--- src/rtl/serial_chunk_adder.sv ---
// serial_chunk_adder: adds two WIDTH-bit operands CHUNK bits per clock,
// LSB chunk first, carry held in a register between chunks.
// Handshake: start_i accepted in IDLE; busy_o high for N=WIDTH/CHUNK
// cycles, then a one-cycle done_o pulse with sum_o/cout_o updated.
// Ports: clk_i, rst_i (sync, active-high), start_i, a_i, b_i, cin_i,
//   sub_i (only with SERIAL_ADDER_SUB_EN), busy_o, done_o, sum_o, cout_o.
// Optional feature macro: SERIAL_ADDER_SUB_EN adds sub_i (a - b mode).
module serial_chunk_adder #(
  parameter int WIDTH = 8,
  parameter int CHUNK = 2
) (
  input  logic             clk_i,
  input  logic             rst_i,
  input  logic             start_i,
  input  logic [WIDTH-1:0] a_i,
  input  logic [WIDTH-1:0] b_i,
  input  logic             cin_i,
`ifdef SERIAL_ADDER_SUB_EN
  input  logic             sub_i,
`endif
  output logic             busy_o,
  output logic             done_o,
  output logic [WIDTH-1:0] sum_o,
  output logic             cout_o
);

  localparam int N  = WIDTH / CHUNK;
  localparam int IW = (N > 1) ? $clog2(N) : 1;

  generate
    if (WIDTH < 1 || CHUNK < 1 || (WIDTH % CHUNK) != 0) begin : g_bad
      $error("serial_chunk_adder: WIDTH must be a multiple of CHUNK");
    end
  endgenerate

  typedef enum logic [1:0] {
    IDLE = 2'd0,
    RUN  = 2'd1,
    DONE = 2'd2
  } state_t;

  state_t           state_q, state_d;
  logic [WIDTH-1:0] a_q, a_d;
  logic [WIDTH-1:0] b_q, b_d;
  logic [WIDTH-1:0] res_q, res_d;
  logic [WIDTH-1:0] sum_q, sum_d;
  logic             carry_q, carry_d;
  logic             cout_q, cout_d;
  logic [IW-1:0]    idx_q, idx_d;

  logic [CHUNK:0]   chunk_s;
  logic [WIDTH-1:0] res_shift;
  logic [WIDTH-1:0] b_load;
  logic             c_load;
  logic             last;

  // Subtraction is a + ~b + 1, so it only changes what gets latched.
`ifdef SERIAL_ADDER_SUB_EN
  assign b_load = sub_i ? ~b_i : b_i;
  assign c_load = sub_i ? 1'b1 : cin_i;
`else
  assign b_load = b_i;
  assign c_load = cin_i;
`endif

  assign chunk_s = {1'b0, a_q[CHUNK-1:0]}
                 + {1'b0, b_q[CHUNK-1:0]}
                 + {{CHUNK{1'b0}}, carry_q};

  // New chunk enters at the MSB end; after N shifts the
  // first chunk has reached bit 0.
  assign res_shift = (res_q >> CHUNK)
                   | (WIDTH'(chunk_s[CHUNK-1:0]) << (WIDTH - CHUNK));

  assign last = (idx_q == IW'(N - 1));

  always_ff @(posedge clk_i) begin
    if (rst_i) begin
      state_q <= IDLE;
    end else begin
      state_q <= state_d;
    end
  end

  always_comb begin
    state_d = state_q;
    unique case (state_q)
      IDLE:    if (start_i) state_d = RUN;
      RUN:     if (last) state_d = DONE;
      DONE:    state_d = IDLE;
      default: state_d = IDLE;
    endcase
  end

  always_comb begin
    busy_o = (state_q == RUN);
    done_o = (state_q == DONE);
  end

  always_comb begin
    a_d     = a_q;
    b_d     = b_q;
    res_d   = res_q;
    carry_d = carry_q;
    idx_d   = idx_q;
    sum_d   = sum_q;
    cout_d  = cout_q;
    unique case (state_q)
      IDLE: begin
        if (start_i) begin
          a_d     = a_i;
          b_d     = b_load;
          carry_d = c_load;
          res_d   = '0;
          idx_d   = '0;
        end
      end
      RUN: begin
        a_d     = a_q >> CHUNK;
        b_d     = b_q >> CHUNK;
        res_d   = res_shift;
        carry_d = chunk_s[CHUNK];
        idx_d   = idx_q + IW'(1);
        if (last) begin
          sum_d  = res_shift;
          cout_d = chunk_s[CHUNK];
        end
      end
      default: ;
    endcase
  end

  always_ff @(posedge clk_i) begin
    if (rst_i) begin
      a_q     <= '0;
      b_q     <= '0;
      res_q   <= '0;
      carry_q <= 1'b0;
      idx_q   <= '0;
      sum_q   <= '0;
      cout_q  <= 1'b0;
    end else begin
      a_q     <= a_d;
      b_q     <= b_d;
      res_q   <= res_d;
      carry_q <= carry_d;
      idx_q   <= idx_d;
      sum_q   <= sum_d;
      cout_q  <= cout_d;
    end
  end

  assign sum_o  = sum_q;
  assign cout_o = cout_q;

endmodule

--- config.mk ---
export PLATFORM = ihp-sg13g2
export DESIGN_NAME = serial_chunk_adder
export DESIGN_NICKNAME = d
export VERILOG_FILES = /design/src/rtl/serial_chunk_adder.sv
export SDC_FILE = /design/constraint.sdc
export NUM_CORES = 1
export LEC_CHECK = 0
export ABC_AREA = 0
export BUFFER_PORTS_ARGS = -buffer_cell sg13g2_buf_1
export CAP_MARGIN = 10
export CORE_UTILIZATION = 40
export CTS_CLUSTER_SIZE = 5
export DETAILED_ROUTE_END_ITERATION = 12
export REMOVE_ABC_BUFFERS = 1
export SYNTH_ARGS = -nofsm -noshare
export SYNTH_HDL_FRONTEND = slang
export SYNTH_SLANG_ARGS = --single-unit
--- constraint.sdc ---
create_clock -name clk_i -period 1 [get_ports clk_i]
set_clock_uncertainty 0.1 [all_clocks]
set_input_delay 0.2 -clock clk_i [delete_from_list [all_inputs] [get_ports clk_i]]
set_output_delay 0.2 -clock clk_i [all_outputs]
set_load 0.05 [all_outputs]
==> impl_metrics.toml <==
[run_status]
outcome = "finished with violations"
violations = "negative setup slack"

[hold_path]
min_path_type = "input pin to flop"
min_from = "b_i[7]"

[setup_path]
cp-start-kind = "flop"
reg2reg_from = "state_q[0]"
critPathSlowestCell = "dfrbpq_2"
cp_max_fo = 5
crit_path_end_kind = "flop"
cp.arrival_ps = 1050
crit_type = "flop to flop"
crit_required_ps = 990
worstSetupStartpoint = "state_q[0]"
cpMostUsedCell = "buf_1"
worstPathCellList = "buf_1 -> o21ai_1 -> buf_2 -> buf_1 -> nand2_1 -> a221oi_1"
max_stage_delay_ps = 210

[placement]
dpl_worst_slack_ps = -35.6
dp.cells = 260
dp_hpwl_mm = 4.11
gp_congestion = 0.468
port_buffers = 30

[pwr]
seqPwrFrac_pct = 66.9
swShare_pct = 17.3
comb_power_share_pct = 11.1
internal_power_mw = 2.54
power_density_nw_per_um2 = 703
ir_drop_mv = 5.77
power_mw = 3.07
power_leakage_nw = 232
switchingPower_mw = 0.532
clockPowerShare_pct = 22.0

[clocking]
ctsHtreeMaxLevel = 3
cts-root-buf = "buf_4"
clock_path_buffers = 2
cts_sinks = 36
cts_made_buffers = 9
path_clk_slew_ps = 40
cts_tree = "built"
insertion_delay_ps = 220

[synthesis]
syn_avg_cell_area_um2 = 17.7
syn_area_um2 = 3200
synth_cells = 181
ys_warn_count = 1
synth_commonest_cells = "nor2_1 (40), dfrbpq_1 (36), nand2_1 (18)"
yosysSeqAreaShare_pct = 55.1
synth_top_area_share_pct = 55.1
synth_seq_cells = 36
yosysMostFrequentCell = "nor2_1"
yosys.area.top_type = "dfrbpq_1"
synth_top_cells_by_area = "dfrbpq_1 (55%), nor2_1 (9.1%), mux2_1 (5.1%), nand2_1 (4.1%), nor3_1 (3.7%)"
ys_types = 25
synth_ff_type = "dfrbpq_1"

[floorplanning]
dieArea_um2 = 15500
die_h_um = 124
well_tap_count = 0
fp-row-count = 23
dieWidth_um = 124
ios = 31
coreArea_um2 = 7720
initial_core_util_pct = 41.5

[global_routing]
antenna_found_initial = 0
grt_pass1_wl_mm = 9.06
grt_pass1_vias = 1494
gr-usage-all-layers_pct = 5.26
grt_max_degree = 9
grt-ovfl-total = 0

[layout]
nets = 305
seq_area_um2 = 1770
antenna_cells = 0
multi_input_area_um2 = 1400
utilization_pct = 56.7
nFillCells = 429
stdcell_count = 287
drive_gt1_share_pct = 25.8
area_growth_pct = 36.6

[timing]
worst_slack_ps = -62.1
drv_fanout = 0
max_slew_margin_pct = 90.9
finalHoldViolations = 0
rsz0062_at_grt = "yes"
max_freq_mhz = 942
setup_viol = 13
hold_slack_ps = 53.4
finalCritPeriodShare_pct = 106
worst_pin_slew_ps = 227
drv_slew = 0
fin_crit_ps = 1060

[drt]
viasPerCell = 5.04
first_pass_iters = 4
routed_wl_mm = 5.76
drc_errors = 0
num_vias = 1446
wl_per_cell_um = 20.1
first_iter_violations = 45
ant_nets = 0

[run]
cap_violations = 0
==> critical path: cells and delay by family (launching register included) <==
kind | cells | cell delay [ps]
flip-flops | 1 | 210
AO/OA/AOI/OAI | 2 | 250
AND/OR/NAND/NOR | 1 | 60
buffers and inverters | 3 | 310
==> power groups by stage <==
stage	clock, mW	sequential, mW	combinational [mW]
after floorplan	0	2.07	0.156
after global placement	0	2.07	0.267
after detailed placement	0	2.07	0.267
after CTS	0.695	2.05	0.289
after global routing	0.762	2.06	0.374
final	0.677	2.06	0.341
==> final timing paths <==
path	end	slack, ps	cells after the start
max	carry_q	-60	6
min reg2reg	sum_o[2]	190	2
min	b_q[7]	50	3
max reg2reg	carry_q	-60	6
==> timing repair <==
item	in CTS	in global routing
hold buffers	0	0
setup buffers	10	5
hold endpoints to repair	0	0
pin swaps	3	20
cloned	0	0
setup endpoints to repair	24	35
gates resized for setup	9	38
==> final cells by class <==
class                   instances  area share (%)
clock buffers                   9            2.99
tie cells                      36            5.97
repair buffers                 69            17.3
flip-flops and latches         36            40.4
multi-input cells             127            32.0
clock inverters                 4           0.498
inverters                       6           0.912
==> per-layer routing <==
| layer | global-route usage (%) | wire [um] |
|---|---|---|
| Metal4 | 0 | 60 |
| Metal5 | 0 | 0 |
| Metal3 | 7.54 | 2240 |
| Metal2 | 14.4 | 3460 |
==> cells in the final DEF, fill, tap and decap left out, types with 8 or more instances in the layout <==
cell | Yosys | final
a21oi_2 | 0 | 8
a22oi_1 | 10 | 10
buf_1 | 4 | 48
buf_4 | 2 | 10
buf_8 | 4 | 12
dfrbpq_1 | 36 | 34
inv_1 | 5 | 8
mux2_1 | 9 | 9
nand2_1 | 18 | 9
nand2_2 | 1 | 10
nor2_1 | 40 | 34
nor3_2 | 0 | 9
o21ai_1 | 8 | 8
tiehi | 1 | 36
==> metrics by stage <==
step / TNS (ps) / cell area, um^2
global placement: -28.4 / 3850
floorplan: -6510 / 3290
global route: -1940 / 4370
detailed placement: -179 / 3850
CTS: -93.8 / 4120
finish: -228 / 4370
==> cell families (layout without fill, tap and decap cells) <==
group / Yosys count / after routing / synth area share, %
AO/OA/AOI/OAI: 30 / 30 / 9.22
XOR/XNOR: 4 / 4 / 1.81
buffers and inverters: 17 / 88 / 6.12
flip-flops: 36 / 36 / 55.1
multiplexers: 13 / 13 / 7.59
other: 1 / 36 / 0.227
AND/OR/NAND/NOR: 80 / 80 / 19.9
==> registers in the layout, summed over array words and instances, names as in the netlist <==
name	cells
cout_o	1
res_q	6
state_q	2
sum_o	8
carry_q	1
a_q	8
idx_q	2
b_q	8
Note: power is estimated with default switching activity, not from simulation.
